<file path="src/rtl/cpu_pkg.sv">
// cpu_pkg: shared run-control types and constants for the single-cycle core
package cpu_pkg;
  localparam int XLEN = 32;
  localparam logic [XLEN-1:0] PC_STEP = 32'd4;
  localparam logic [1:0] ALIGN_MASK = 2'b00;
  typedef enum logic [1:0] {
    S_IDLE  = 2'd0,
    S_FETCH = 2'd1,
    S_HALT  = 2'd2,
    S_FAULT = 2'd3
  } state_t;
  function automatic logic is_aligned(input logic [XLEN-1:0] a);
    return a[1:0] == ALIGN_MASK;
  endfunction
endpackage

</file>
<file path="src/rtl/fetch_wait_timer.sv">
// fetch_wait_timer: saturating wait counter, o_tc high once LIMIT un-acked cycles have been counted
module fetch_wait_timer #(
  parameter int unsigned WIDTH = 8,
  parameter int unsigned LIMIT = 15
) (
  input  logic i_clk,
  input  logic i_rst_n,
  input  logic i_clr,
  input  logic i_en,
  output logic o_tc
);
  logic [WIDTH-1:0] r_count;
  always_ff @(posedge i_clk or negedge i_rst_n)
    if (!i_rst_n) r_count <= '0;
    else if (i_clr) r_count <= '0;
    else if (i_en && !o_tc) r_count <= r_count + 1'b1;
  assign o_tc = r_count == WIDTH'(LIMIT);
endmodule

</file>
<file path="src/rtl/pc_sequencer.sv">
// pc_sequencer: PC register, FETCH/HALT/FAULT run control, retire counting and fault detection
module pc_sequencer
  import cpu_pkg::*;
#(
  parameter logic [XLEN-1:0] RESET_VECTOR = 32'h0000_0000,
  parameter int unsigned TIMEOUT_CYCLES = 16
) (
  input  logic            i_clk,
  input  logic            i_rst_n,
  output logic            o_fetch_req,
  input  logic            i_fetch_ack,
  input  logic            i_en_branch,
  input  logic [XLEN-1:0] i_branch_target,
  input  logic            i_ebreak,
  input  logic            i_resume,
  output logic [XLEN-1:0] o_current_pc,
  output logic            o_retire,
  output logic            o_halted,
  output logic            o_fault,
  output logic [XLEN-1:0] o_instret
);
  state_t r_state, w_next_state;
  logic [XLEN-1:0] r_pc, r_instret, w_next_pc, w_target;
  logic w_fetch, w_retire, w_tc;
  assign w_fetch = r_state == S_FETCH;
  assign w_retire = w_fetch & i_fetch_ack;
  assign w_target = r_pc + i_branch_target;
  // the timer reaches terminal count one cycle before the timeout edge
  fetch_wait_timer #(.WIDTH(8), .LIMIT(TIMEOUT_CYCLES - 1)) u_timer (
    .i_clk  (i_clk),
    .i_rst_n(i_rst_n),
    .i_clr  (!w_fetch || i_fetch_ack || w_tc),
    .i_en   (w_fetch && !i_fetch_ack),
    .o_tc   (w_tc)
  );
  always_comb begin
    w_next_state = r_state;
    w_next_pc = r_pc;
    unique case (r_state)
      S_IDLE: w_next_state = S_FETCH;
      S_FETCH:
        if (i_fetch_ack) begin
          if (i_ebreak) w_next_state = S_HALT;
          else if (i_en_branch) begin
            if (is_aligned(w_target)) w_next_pc = w_target;
            else w_next_state = S_FAULT;
          end else w_next_pc = r_pc + PC_STEP;
        end else if (w_tc) w_next_state = S_FAULT;
      S_HALT:
        if (i_resume) begin
          w_next_state = S_FETCH;
          w_next_pc = r_pc + PC_STEP;
        end
      default: ;
    endcase
  end
  always_ff @(posedge i_clk or negedge i_rst_n)
    if (!i_rst_n) begin
      r_state <= S_IDLE;
      r_pc <= RESET_VECTOR;
      r_instret <= '0;
    end else begin
      r_state <= w_next_state;
      r_pc <= w_next_pc;
      r_instret <= r_instret + XLEN'(w_retire);
    end
  assign o_fetch_req = w_fetch;
  assign o_halted = r_state == S_HALT;
  assign o_fault = r_state == S_FAULT;
  assign o_retire = w_retire;
  assign o_current_pc = r_pc;
  assign o_instret = r_instret;
endmodule

</file>
<file path="config.mk">
export PLATFORM = asap7
export DESIGN_NAME = pc_sequencer
export DESIGN_NICKNAME = d
export VERILOG_FILES = /design/src/rtl/cpu_pkg.sv /design/src/rtl/fetch_wait_timer.sv /design/src/rtl/pc_sequencer.sv
export SDC_FILE = /design/constraint.sdc
export NUM_CORES = 1
export LEC_CHECK = 0
export ABC_AREA = 1
export BUFFER_PORTS_ARGS = -buffer_cell BUFx2_ASAP7_75t_R
export CORE_UTILIZATION = 35
export CORNER = TC
export CTS_CLUSTER_SIZE = 40
export DETAILED_ROUTE_END_ITERATION = 8
export SYNTH_ARGS = -nofsm -noshare
export SYNTH_HDL_FRONTEND = slang
export SYNTH_SLANG_ARGS = --single-unit
</file>
<file path="constraint.sdc">
# times in ps, capacitances in fF
create_clock -name i_clk -period 830 [get_ports i_clk]
set_input_delay 166 -clock i_clk [delete_from_list [all_inputs] [get_ports i_clk]]
set_output_delay 166 -clock i_clk [all_outputs]
set_load 2 [all_outputs]
</file>
======== Word-level counts from Yosys, hierarchy flattened ========
Cells that the tools add are included.
cells by class
  $add $sub $neg .......................... 4
  equality and inequality tests ........... 11
  multiplexer cells ....................... 15
  bitwise operators ....................... 1
  reductions and logical operators ........ 14
operator list
  kind                                                 count
  two-way mux 32 bit                                   5
  one-hot mux 32 bit (2 select lines)                  1
  adder 32 x 1 -> 32 bit                               1
  adder 32 x 3 -> 32 bit, second input constant        1
  adder 32 bit                                         1
  two-way mux 8 bit                                    2
  two-way mux 2 bit                                    6
  AND reduction 5 bit                                  2
  adder 8 x 1 -> 8 bit, second input constant          1
  equality test 8 x 4 -> 1 bit, second input constant  1
  != test 4 bit, second input constant                 2
  != test 2 bit, second input constant                 3
  != test 3 x 2 -> 1 bit, second input constant        2
  one-hot mux 2 bit (3 select lines)                   1
  equality test 2 bit, second input constant           2
  logical NOT 2 bit                                    2
  nonzero test 2 bit                                   2
  logical NOT 1 bit                                    3
  nonzero test 3 bit                                   1
  equality test 2 x 1 -> 1 bit, second input constant  1
  logical AND 1 bit                                    2
  logical OR 1 bit                                     2
  bitwise AND 1 bit                                    1
storage, ports and cells
  register bits ........................... 74
  input bits .............................. 38
  output and inout bits ................... 68
  logic and storage cells ................. 49

======== Logic depth before layout (Yosys ltp) ========
Gate-level depths: netlist (run 1).
  word-level depth ........................ 7
  gate-level depth with buffers ........... 13
  depth with buffers taken out ............ 12

======== Hierarchy ========
Synthesis (run 1) repeated with hierarchy kept, for this count alone.
unflattened totals
  cells, all modules ...................... 1,016
  area, all modules ....................... 120.358 sq um
modules (own cells, without submodules)
  module            times used  cells each  area each (sq um)  sequential area each (sq um)
  pc_sequencer      1           954         111.931            25.019
  fetch_wait_timer  1           62          8.427              3.033

======== Least setup slack after synthesis (run 1) ========
No wires, ideal clock.
  path type ............................... input port to flip-flop
  start ................................... in i_branch_target[1]
  end ..................................... reg r_pc[19], in the netlist o_current_pc[19]
  setup time .............................. 20.9 ps
  arrival time ............................ 403.1 ps
  required time ........................... 809.1 ps
  slack ................................... 405.9 ps
  cell stages on the path ................. 10
  path buffers ............................ 1
  cell sequence ........................... INVx1 > FAx1 > OA21x2 > NOR2x1 > OA21x2 > BUFx4f > AND2x2 > AO21x1 > OAI21x1 > NAND2x2
on the way
  longest elaborated chain between the ends .. 6
  elaborated cells between the ends (all ways) .. 9
  classes of those cells .................. add/sub: 1; eq/ne: 1; mux: 5; reduce/logical: 2
RTL lines
  element                              line                RTL
  from (decl)                          pc_sequencer.sv:13  input logic [XLEN-1:0] i_branch_target,
  adder 32 bit (*)                     pc_sequencer.sv:27  assign w_target = r_pc + i_branch_target;
  two-way mux 32 bit                   pc_sequencer.sv:45  if (is_aligned(w_target)) w_next_pc = w_target;
  two-way mux 32 bit                   pc_sequencer.sv:44  else if (i_en_branch) begin
  two-way mux 32 bit                   pc_sequencer.sv:43  if (i_ebreak) w_next_state = S_HALT;
  two-way mux 32 bit                   pc_sequencer.sv:42  if (i_fetch_ack) begin
  one-hot mux 32 bit (2 select lines)  pc_sequencer.sv:39  unique case (r_state)
  to (signal assigned)                 pc_sequencer.sv:64  r_pc <= w_next_pc;
  to (decl)                            pc_sequencer.sv:23  logic [XLEN-1:0] r_pc, r_instret, w_next_pc, w_target;
Mark *: on every way between the ends. The rest lies on a longest branch, timed or not. The select of a mux whose other input is x is not followed.
A chain may end at the register's enable or synchronous reset.

======== Final worst setup path (run 1) ========
  start ................................... in i_branch_target[1]
  end ..................................... reg r_pc[11], in the netlist o_current_pc[11]
The elaborated chain is that of the path after synthesis.

==> reports/metrics.cfg, run 1 <==
[die]
die_x_um = 20.4
dieArea_um2 = 416
start_util = 0.356
fp.dieH_um = 20.4
core_region_area_um2 = 332
ioPinCount = 106
fp-row-count = 67

[cts]
cts_setup_buffers = 0
clk_latency_ps = 68
clk_pin_slew_ps = 24
htreeDepth = 3
cts_resized = 0
postCtsHoldBufs = 0
cts.sinks = 74
cts_tree = done
clockBufferDepth = 2
cts_buffers = 9
root_buffer = BUFx4

[route]
drc_errors = 0
vias = 8565
via_per_inst = 6.57
drt_iter0_drc = 86
firstDrtPassIters = 4
ant_nets = 0
wl_per_cell_um = 2.00
drt-total-wl_um = 2610

[critical_path]
path_class = in -> reg
worstSetupStartpointType = primary input
path_max_fanout = 31
crit_arrival_ps = 586
crit_required_ps = 873
crit_path_end_kind = flop

[logic_synthesis]
syn_area_um2 = 118
async_reset_ff_frac = 1.00
synth_warnings = 1
ys_seq_elements = 74
synth_cell_types = 42
ys_seq_area_frac = 0.237
netlist_instances = 1006
syn_avg_cell_area_um2 = 0.118
ys.flop_type = DFFASRHQNx1

[place]
portBuffers = 105
dpl_cell_area_um2 = 130
placedCellCount = 1287
place.gp.congestion = 0.557
hpwl_um = 2140
dp_slack_ps = 230

[sta]
tightest_slew_ps = 250
rsz0062_at_grt = no
slew_headroom = 0.220
fmax_ghz = 1.84
fin_crit_ps = 543
hold_viol = 0
setup_slack_ps = 287
maxSlewViolCount = 0
finalClockSkew_ps = 5.66
whs_ps = 64.4
setup_viol = 0
finalSetupTns_ps = 0
finalCritPeriodShare = 0.654

[finish]
final_cell_count_no_fill = 1303
drive_above_1_share = 0.284
diodes = 0
multi_input_area_um2 = 78.1
area_growth_pct = 11.0
final_cell_mix = INVx1 (160), NOR2x1 (129), NAND2x1 (106), BUFx2 (106), OAI21x1 (96)
stdcell_area_um2 = 131
nFillCells = 1779
finalNetCount = 1203
ff_latch_area_um2 = 28.1
layout_commonest_cell = INVx1

[pwr]
p_leak_nw = 98.4
p_seq_frac = 0.228
p_clk_frac = 0.105
power.internal_w = 0.000315
p_sw_w = 0.000362
pwr-share-comb = 0.667
swShare = 0.535
powerDensity_nw_per_um2 = 5160
vdd_drop_max_mv = 1.01

[hold_path]
hold_path_class = reg -> reg

[status]
outcome = finished clean

[flow_run]
max-cap-violations = 0

[global_route]
grt_start_max_net_pins = 75
grt_pass1_vias = 7883
grt_pass1_wl_um = 4050
track_usage = 0.0775
grt-ovfl-total = 0

synth_stat cells (8+ instances only):
cell,n,area (um2)
AO21x1,41,3.59
NAND2x1,106,9.27
AND4x1,9,0.919
BUFx2,9,0.656
NOR2x2,11,1.60
OR3x1,8,0.700
XOR2x2,66,10.6
NOR2x1,129,11.3
OAI21x1,96,11.2
OA21x2,24,2.45
INVx2,22,1.28
AND3x1,27,2.36
DFFASRHQNx1,74,28.1
XNOR2x2,12,1.92
INVx1,160,7.00
BUFx6f,11,1.60
AOI21x1,70,8.16
NAND2x2,15,2.19
AND2x2,46,4.02
critical path, stage by stage:
cell     delay, ps
BUFx2           18
INVx1           17
FAx1            57
OA21x2          30
NOR2x1          14
OA21x2          85
INVx2          102
AO21x1          47
OAI22x1         14
layout make-up:
class	count	area share
multi-input cells	711	0.594
flip-flops and latches	74	0.213
inverters	187	0.0659
repair buffers	107	0.0596
well taps	134	0.0297
tie cells	74	0.0246
clock buffers	11	0.00910
clock inverters	5	0.00344
sequential cells by signal, indices dropped and copies added, names as in the netlist:
name	count
o_current_pc	32
o_instret	32
r_state	2
u_timer.r_count	8
power by group through the flow:
| stage | registers (W) | clock network, W | logic, W |
|---|---|---|---|
| finish | 0.000155 | 0.0000713 | 0.000452 |
| global route | 0.000157 | 0.0000763 | 0.000476 |
| CTS | 0.000155 | 0.0000730 | 0.000454 |
| detailed placement | 0.000157 | 0 | 0.000453 |
| global placement | 0.000157 | 0 | 0.000451 |
| floorplan | 0.000127 | 0 | 0.000433 |
per-stage QoR:
stage	util	power (W)
after floorplan	-	0.000559
after global placement	0.391	0.000608
after detailed placement	0.391	0.000611
after CTS	0.396	0.000682
after global routing	0.396	0.000710
final	0.396	0.000678
routing by layer:
| layer | wire length [um] | vias up | GRT usage |
|---|---|---|---|
| M1 | - | 3373 | - |
| M2 | 1110 | 4799 | 0.188 |
| M3 | 1270 | 341 | 0.157 |
| M4 | 180 | 52 | 0.0195 |
| M5 | 56 | 0 | 0.0128 |
| M6 | 0 | 0 | 0 |
| M7 | 0 | - | 0 |
cell families after synthesis:
family	count (synthesis)	share of synthesized area
DFF	74	0.237
and+or+nand+nor	374	0.301
adders and majority gates	2	0.00283
buffers and inverters	220	0.103
other	1	0.000369
AOI/OAI and AO/OA	247	0.235
xor gates and xnor gates	88	0.120
worst paths after layout:
path / startpoint / to / slack [ps] / depth (start not counted)
worst max-delay path: i_branch_target[1] / o_current_pc[11]$_DFFE_PN0P_ / 287 / 9
worst min-delay path: u_timer.r_count[7]$_DFF_PN0_ / u_timer.r_count[7]$_DFF_PN0_ / 64 / 1
worst max register to register: o_current_pc[0]$_DFFE_PN0P_ / o_current_pc[11]$_DFFE_PN0P_ / 322 / 9
worst min register to register: u_timer.r_count[7]$_DFF_PN0_ / u_timer.r_count[7]$_DFF_PN0_ / 64 / 1
max in group asynchronous: i_rst_n / o_current_pc[5]$_DFFE_PN0P_ / 621 / 2
min in group asynchronous: i_rst_n / u_timer.r_count[4]$_DFF_PN0_ / 155 / 2
(Power assumes the default switching activity.)
==> run 2: changes to the inputs <==
ABC_AREA = 0   (was 1)
clock period = 460 ps   (was 830 ps; I/O delays follow)
==> run 2 against run 1 <==
Net effect: clock power rose by 82%; global-route usage about the same; register-to-register slack lost 320 ps; synthesized area fell by 18%; synthesized cell count is 25% lower; flip-flop and latch count did not move; die area shrank 16%.
==> reports/metrics.cfg, run 2 <==
[sta]
tightest_slew_ps = 192  ; -57.3 ps
rsz0062_at_grt = yes
fin_crit_ps = 458
finalSetupTns_ps = 0  ; unchanged
setup_viol = 0  ; unchanged
maxSlewViolCount = 0  ; unchanged
slew_headroom = 0.399  ; +0.179
finalCritPeriodShare = 0.996
hold_viol = 0  ; unchanged
setup_slack_ps = 1.62  ; -286 ps
finalClockSkew_ps = 4.87  ; -0.788 ps
fmax_ghz = 2.18

[pwr]
power.internal_w = 0.000225  ; -29%
swShare = 0.382  ; -0.153
vdd_drop_max_mv = 1.72  ; +70%
p_clk_frac = 0.356  ; +0.251
p_leak_nw = 97.9  ; -0.44%
p_sw_w = 0.000139  ; -62%
p_seq_frac = 0.387  ; +0.159
pwr-share-comb = 0.256  ; -0.411
powerDensity_nw_per_um2 = 3140  ; -39%
power_w = 0.000364  ; -46%

[route]
wl_per_cell_um = 2.08  ; +3.8%
ant_nets = 0  ; unchanged
drt-total-wl_um = 2270  ; -13%
vias = 7685  ; -10%
via_per_inst = 7.02  ; +6.9%
firstDrtPassIters = 4  ; unchanged
drc_errors = 0  ; unchanged
drt_iter0_drc = 205  ; +140%

[logic_synthesis]
synth_common_cells = INVx1 (92), XNOR2x2 (79), DFFASRHQNx1 (74)
synth_cell_types = 43  ; +2.4%
yosys.area.top_type = DFFASRHQNx1
netlist_top_cells_area = DFFASRHQNx1 (29%), XNOR2x2 (13%), AND2x2 (6.5%)
netlist_instances = 754  ; -25%
synth_warnings = 1  ; unchanged
ys_seq_elements = 74  ; unchanged
synth_top_area_share = 0.289  ; +0.0516
ys_seq_area_frac = 0.289  ; +0.0516
ys.flop_type = DFFASRHQNx1
syn_avg_cell_area_um2 = 0.129  ; +9.5%
async_reset_ff_frac = 1.00  ; unchanged
syn_area_um2 = 97.2  ; -18%
yosysMostFrequentCell = INVx1

[global_route]
track_usage = 0.0780  ; +0.000455
grt_pass1_vias = 6889  ; -13%
grt_pass1_wl_um = 3480  ; -14%
grt-ovfl-total = 0  ; unchanged
grt_start_max_net_pins = 39  ; -48%

[hold_path]
hold_path_class = in -> reg
hold_path_depth = 2  ; +1

[cts]
postCtsHoldBufs = 0  ; unchanged
cts_tree = done
clk_pin_slew_ps = 28  ; +4 ps
clk_latency_ps = 67  ; about the same
clockBufferDepth = 2  ; unchanged
cts_resized = 0  ; unchanged
root_buffer = BUFx4
cts.sinks = 74  ; unchanged
htreeDepth = 3  ; unchanged
cts_buffers = 9  ; unchanged

[finish]
final_util = 0.424  ; +0.0286
finalNetCount = 1006  ; -16%
stdcell_area_um2 = 116  ; -12%
final_cell_mix = BUFx2 (105), INVx1 (91), XNOR2x2 (79)
area_growth_pct = 19.5
layout_commonest_cell = BUFx2
diodes = 0  ; unchanged
drive_above_1_share = 0.439  ; +0.155

[critical_path]
crit_path_end_kind = flop
path_cells = OR4x1 -> OR4x1 -> OR5x1 -> OR3x1 -> OR4x1 -> OR5x1 -> OA21x2 -> OA211x2 -> XNOR2x2
slowest_stage = DFFASRHQNx1
path_max_fanout = 5  ; -84%
path_class = reg -> reg
cp_common_cell = OR4x1
crit_arrival_ps = 507  ; -79 ps
cpPeakStageDelay_ps = 66  ; -36 ps
crit_family = simple AND/OR/NAND/NOR gates
path_depth = 9  ; unchanged
r2r_cells = 9  ; unchanged
crit_buf_inv = 0  ; -3
worstSetupStartpointType = flop
crit_required_ps = 509  ; -365 ps
ff2ff_setup_slack_ps = 2  ; -320 ps

[die]
dieArea_um2 = 348  ; -16%
ioPinCount = 106  ; unchanged
start_util = 0.355  ; -0.00160
fp-row-count = 61  ; -9.0%
fp.dieH_um = 18.7  ; -8.5%
die_x_um = 18.7  ; -8.5%
core_region_area_um2 = 274  ; -18%

[flow_run]
max-cap-violations = 0  ; unchanged

[status]
outcome = finished clean

[place]
hpwl_um = 1800  ; -16%
dp_slack_ps = -49.1  ; -279 ps
portBuffers = 105  ; unchanged
dpl_cell_area_um2 = 114  ; -12%
place.gp.congestion = 0.556  ; -0.20%

[run 2: changes by cell type after synthesis, sizes merged, moves of 13 or more]
cell	before	now
NOR2	140	21
INV	187	93
NAND2	121	32
OAI21	96	16
XNOR2	19	81
XOR2	69	7
AOI21	70	19
OR3	8	51
OA211	1	25
AND2	49	72
OR2	0	23
OR4	3	22
MAJ	1	18
AO22	1	14
[run 2: cell families after synthesis]
kind of cell             synth area share
buffers and inverters              0.0636
XOR/XNOR                            0.145
AND/OR/NAND/NOR                     0.265
adder cells (fa/ha/maj)            0.0264
flip-flops                          0.289
AO/OA/AOI/OAI                       0.211
other                            0.000450
[run 2: timing repair]
| item | 4_1_cts | 5_1_grt |
|---|---|---|
| endpoints found under the setup margin | 4 | 6 |
| endpoints found under the hold margin | 0 | 0 |
| pin swaps | 2 | 9 |
| setup buffers | 1 | 5 |
[run 2: final timing paths]
check                                              from                      endpoint
max                        o_current_pc[14]$_DFFE_PN0P_  o_current_pc[28]$_DFFE_PN0P_
max in group asynchronous                       i_rst_n       o_instret[12]$_DFF_PN0_
min in group asynchronous                       i_rst_n  o_current_pc[22]$_DFFE_PN0P_
max reg2reg                o_current_pc[14]$_DFFE_PN0P_  o_current_pc[28]$_DFFE_PN0P_
min                                            i_resume        r_state[1]$_DFFE_PN0P_
min reg2reg                     o_instret[31]$_DFF_PN0_       o_instret[31]$_DFF_PN0_
[run 2: final cells by class]
| class | count | area [um2] |
|---|---|---|
| well taps | 122 | 3.56 |
| fillers | 1499 | 158 |
| tie cells | 74 | 3.24 |
| clock inverters | 7 | 0.948 |
| repair buffers | 157 | 12.4 |
| flip-flops and latches | 74 | 28.1 |
| inverters | 93 | 4.18 |
| multi-input cells | 558 | 62.9 |
| clock buffers | 9 | 0.919 |
[run 2: routing by layer]
layer / wire length (um) / global-route usage / vias to the layer above / share of wire
M1: - / - / 2971 / -
M2: 930 / 0.188 / 4271 / 0.41
M3: 1080 / 0.152 / 357 / 0.48
M4: 172 / 0.0188 / 84 / 0.076
M5: 89 / 0.0237 / 2 / 0.039
M6: 0 / 0 / 0 / 0
M7: 0 / 0 / - / 0
[run 2: power groups by stage]
| stage | Combinational [W] | Clock, W | Sequential [W] |
|---|---|---|---|
| finish | 0.0000935 | 0.000130 | 0.000141 |
| global route | 0.0000982 | 0.000139 | 0.000141 |
| CTS | 0.0000937 | 0.000133 | 0.000141 |
| detailed placement | 0.0000935 | 0 | 0.000146 |
| global placement | 0.0000933 | 0 | 0.000146 |
| floorplan | 0.0000677 | 0 | 0.000145 |
[run 2: per-stage QoR]
stage               instances  hold WS (ps)
finish                   1094          36.6
global route             1094          33.2
CTS                      1089          33.7
detailed placement       1072          65.5
global placement         1072          65.8
floorplan                 827          62.7
==> run 3: changes to the inputs <==
CORE_UTILIZATION = 23   (was 35)
==> run 3 against run 2 <==
Net effect: cell count rose by 2.3%; clock power rose by 6%; utilization fell by 14 points; first-iteration DRC count fell by 40%; combinational power rose by 1%; flip-flop and latch count did not move; fmax rose by 1.7%; non-clock buffer count fell by 3; register-to-register slack improved by 8 ps; total power rose by 2.4%; critical endpoint unchanged.
==> reports/metrics.cfg, run 3 (synthesis results as in run 2) <==
[status]
outcome = finished clean

[pwr]
vdd_drop_max_mv = 1.19  ; -31%
powerDensity_nw_per_um2 = 3180  ; +1.4%
p_leak_nw = 97.8  ; -0.15%
power_w = 0.000373  ; +2.4%

[critical_path]
crit_arrival_ps = 503  ; -4 ps
slowest_stage = DFFASRHQNx1
path_class = reg -> reg
cp_common_cell = OR4x1
cpPeakStageDelay_ps = 66  ; about the same
path_cells = OR4x1 -> OR4x1 -> OR5x1 -> OR3x1 -> OR4x1 -> OR5x1 -> OA21x2 -> OA211x2 -> XNOR2x2
path_max_fanout = 5  ; unchanged
crit_path_end_kind = flop
crit_required_ps = 512  ; +4 ps
worstSetupStartpointType = flop

[route]
vias = 7830  ; +1.9%
drc_errors = 0  ; unchanged
via_per_inst = 7.00  ; -0.39%
dr_wl_m4_um = 217  ; +26%
drt_iter0_drc = 122  ; -40%
ant_nets = 0  ; unchanged
wl_per_cell_um = 2.24  ; +8.0%
drt-total-wl_um = 2510  ; +10%
wl_m2_um = 987  ; +6.1%
dr.max_layer_used = M5
m3WireLength_um = 1210  ; +12%
firstDrtPassIters = 4  ; unchanged

[hold_path]
hold_path_class = in -> reg

[finish]
nFillCells = 1955  ; +30%
drive_above_1_share = 0.440  ; about the same
diodes = 0  ; unchanged
final_util = 0.282  ; -0.142
finalNetCount = 1003  ; -0.30%
stdcell_area_um2 = 117  ; +1.0%
layout_commonest_cell = BUFx2
final_cell_mix = BUFx2 (105), INVx1 (91), XNOR2x2 (79)
area_growth_pct = 20.7

[cts]
clk_pin_slew_ps = 30  ; +2 ps
clockBufferDepth = 2  ; unchanged
cts.sinks = 74  ; unchanged
cts_tree = done
cts_buffers = 9  ; unchanged
clk_latency_ps = 68  ; about the same
htreeDepth = 3  ; unchanged
root_buffer = BUFx4

[die]
fp-row-count = 75  ; +23%
start_util = 0.234  ; -0.121
fp.dieH_um = 22.6  ; +21%
die_x_um = 22.6  ; +21%
core_region_area_um2 = 416  ; +52%
ioPinCount = 106  ; unchanged
dieArea_um2 = 509  ; +46%

[place]
place.gp.congestion = 0.553  ; -0.49%
dp_slack_ps = -16.1  ; +33.1 ps
hpwl_um = 2040  ; +13%
portBuffers = 105  ; unchanged
dpl_cell_area_um2 = 115  ; +0.85%

[flow_run]
max-cap-violations = 0  ; unchanged

[sta]
hold_viol = 0  ; unchanged
finalCritPeriodShare = 0.980  ; -0.0165
fin_crit_ps = 451  ; -7.59 ps
tightest_slew_ps = 204  ; +11.2 ps
finalClockSkew_ps = 5.51  ; +0.637 ps
whs_ps = 35.2  ; -1.37 ps
rsz0062_at_grt = yes
setup_viol = 0  ; unchanged
slew_headroom = 0.364  ; -0.0350
fmax_ghz = 2.22  ; +1.7%
setup_slack_ps = 9.21  ; +7.59 ps
maxSlewViolCount = 0  ; unchanged

[global_route]
grt_start_max_net_pins = 41  ; +5.1%
grt_pass1_wl_um = 3850  ; +11%
grt_pass1_vias = 7185  ; +4.3%
grt-ovfl-total = 0  ; unchanged
track_usage = 0.0600  ; -0.0180

[run 3: changes by cell type in the layout (fill, tap and decap cells not counted), sizes merged]
| cell | delta |
|---|---|
| INV | -2 |
| BUF | -3 |
| CKINVDC | +2 |
[run 3: power breakdown]
group	switching [W]	internal, W	leakage (nW)
logic	0.0000512	0.0000431	83.0
clock network	0.0000905	0.0000472	2.16
registers	0.00000414	0.000137	12.6
total	0.000146	0.000227	97.8
[run 3: critical path, delay by kind of cell, from the launching register on]
family	cells	cell delay, ps
AO/OA/AOI/OAI	2	55
XOR/XNOR	1	30
flip-flops	1	66
AND/OR/NAND/NOR	6	282
[run 3: metrics by stage]
step | instances | setup TNS [ps]
global route | 1119 | -5.09
global placement | 1101 | -44.2
floorplan | 827 | -106
CTS | 1118 | 0
detailed placement | 1101 | -61.3
finish | 1119 | 0
[run 3: worst paths after layout]
path	startpoint	end	slack [ps]	cells after the start
max	o_current_pc[14]$_DFFE_PN0P_	o_current_pc[28]$_DFFE_PN0P_	9	9
min	i_resume	r_state[1]$_DFFE_PN0P_	35	2
max reg2reg	o_current_pc[14]$_DFFE_PN0P_	o_current_pc[28]$_DFFE_PN0P_	9	9
min reg2reg	o_instret[31]$_DFF_PN0_	o_instret[31]$_DFF_PN0_	64	2
max in group asynchronous	i_rst_n	o_current_pc[26]$_DFFE_PN0P_	297	2
min in group asynchronous	i_rst_n	o_current_pc[0]$_DFFE_PN0P_	46	1
[run 3: area by class of cell]
type	count	area, um2	share of cell area
repair buffers	154	12.2	0.104
well taps	150	4.37	0.0373
multi-input cells	558	63.0	0.536
clock buffers	9	0.919	0.00783
inverters	93	4.18	0.0357
tie cells	74	3.24	0.0276
clock inverters	7	1.47	0.0125
flip-flops and latches	74	28.1	0.239
[run 3: repair_timing]
action,in CTS,in global routing
gates cloned,0,0
setup buffers,1,1
endpoints found under the setup margin,1,3
pin swaps,6,2
hold buffers,0,0
gates resized for setup,0,2
[run 3: layer usage]
metal | vias to the layer above | GRT usage
M3 | 386 | 0.119
M6 | 0 | 0
M1 | 2964 | -
M2 | 4396 | 0.136
M7 | - | 0
M4 | 84 | 0.0193
M5 | 0 | 0.0181
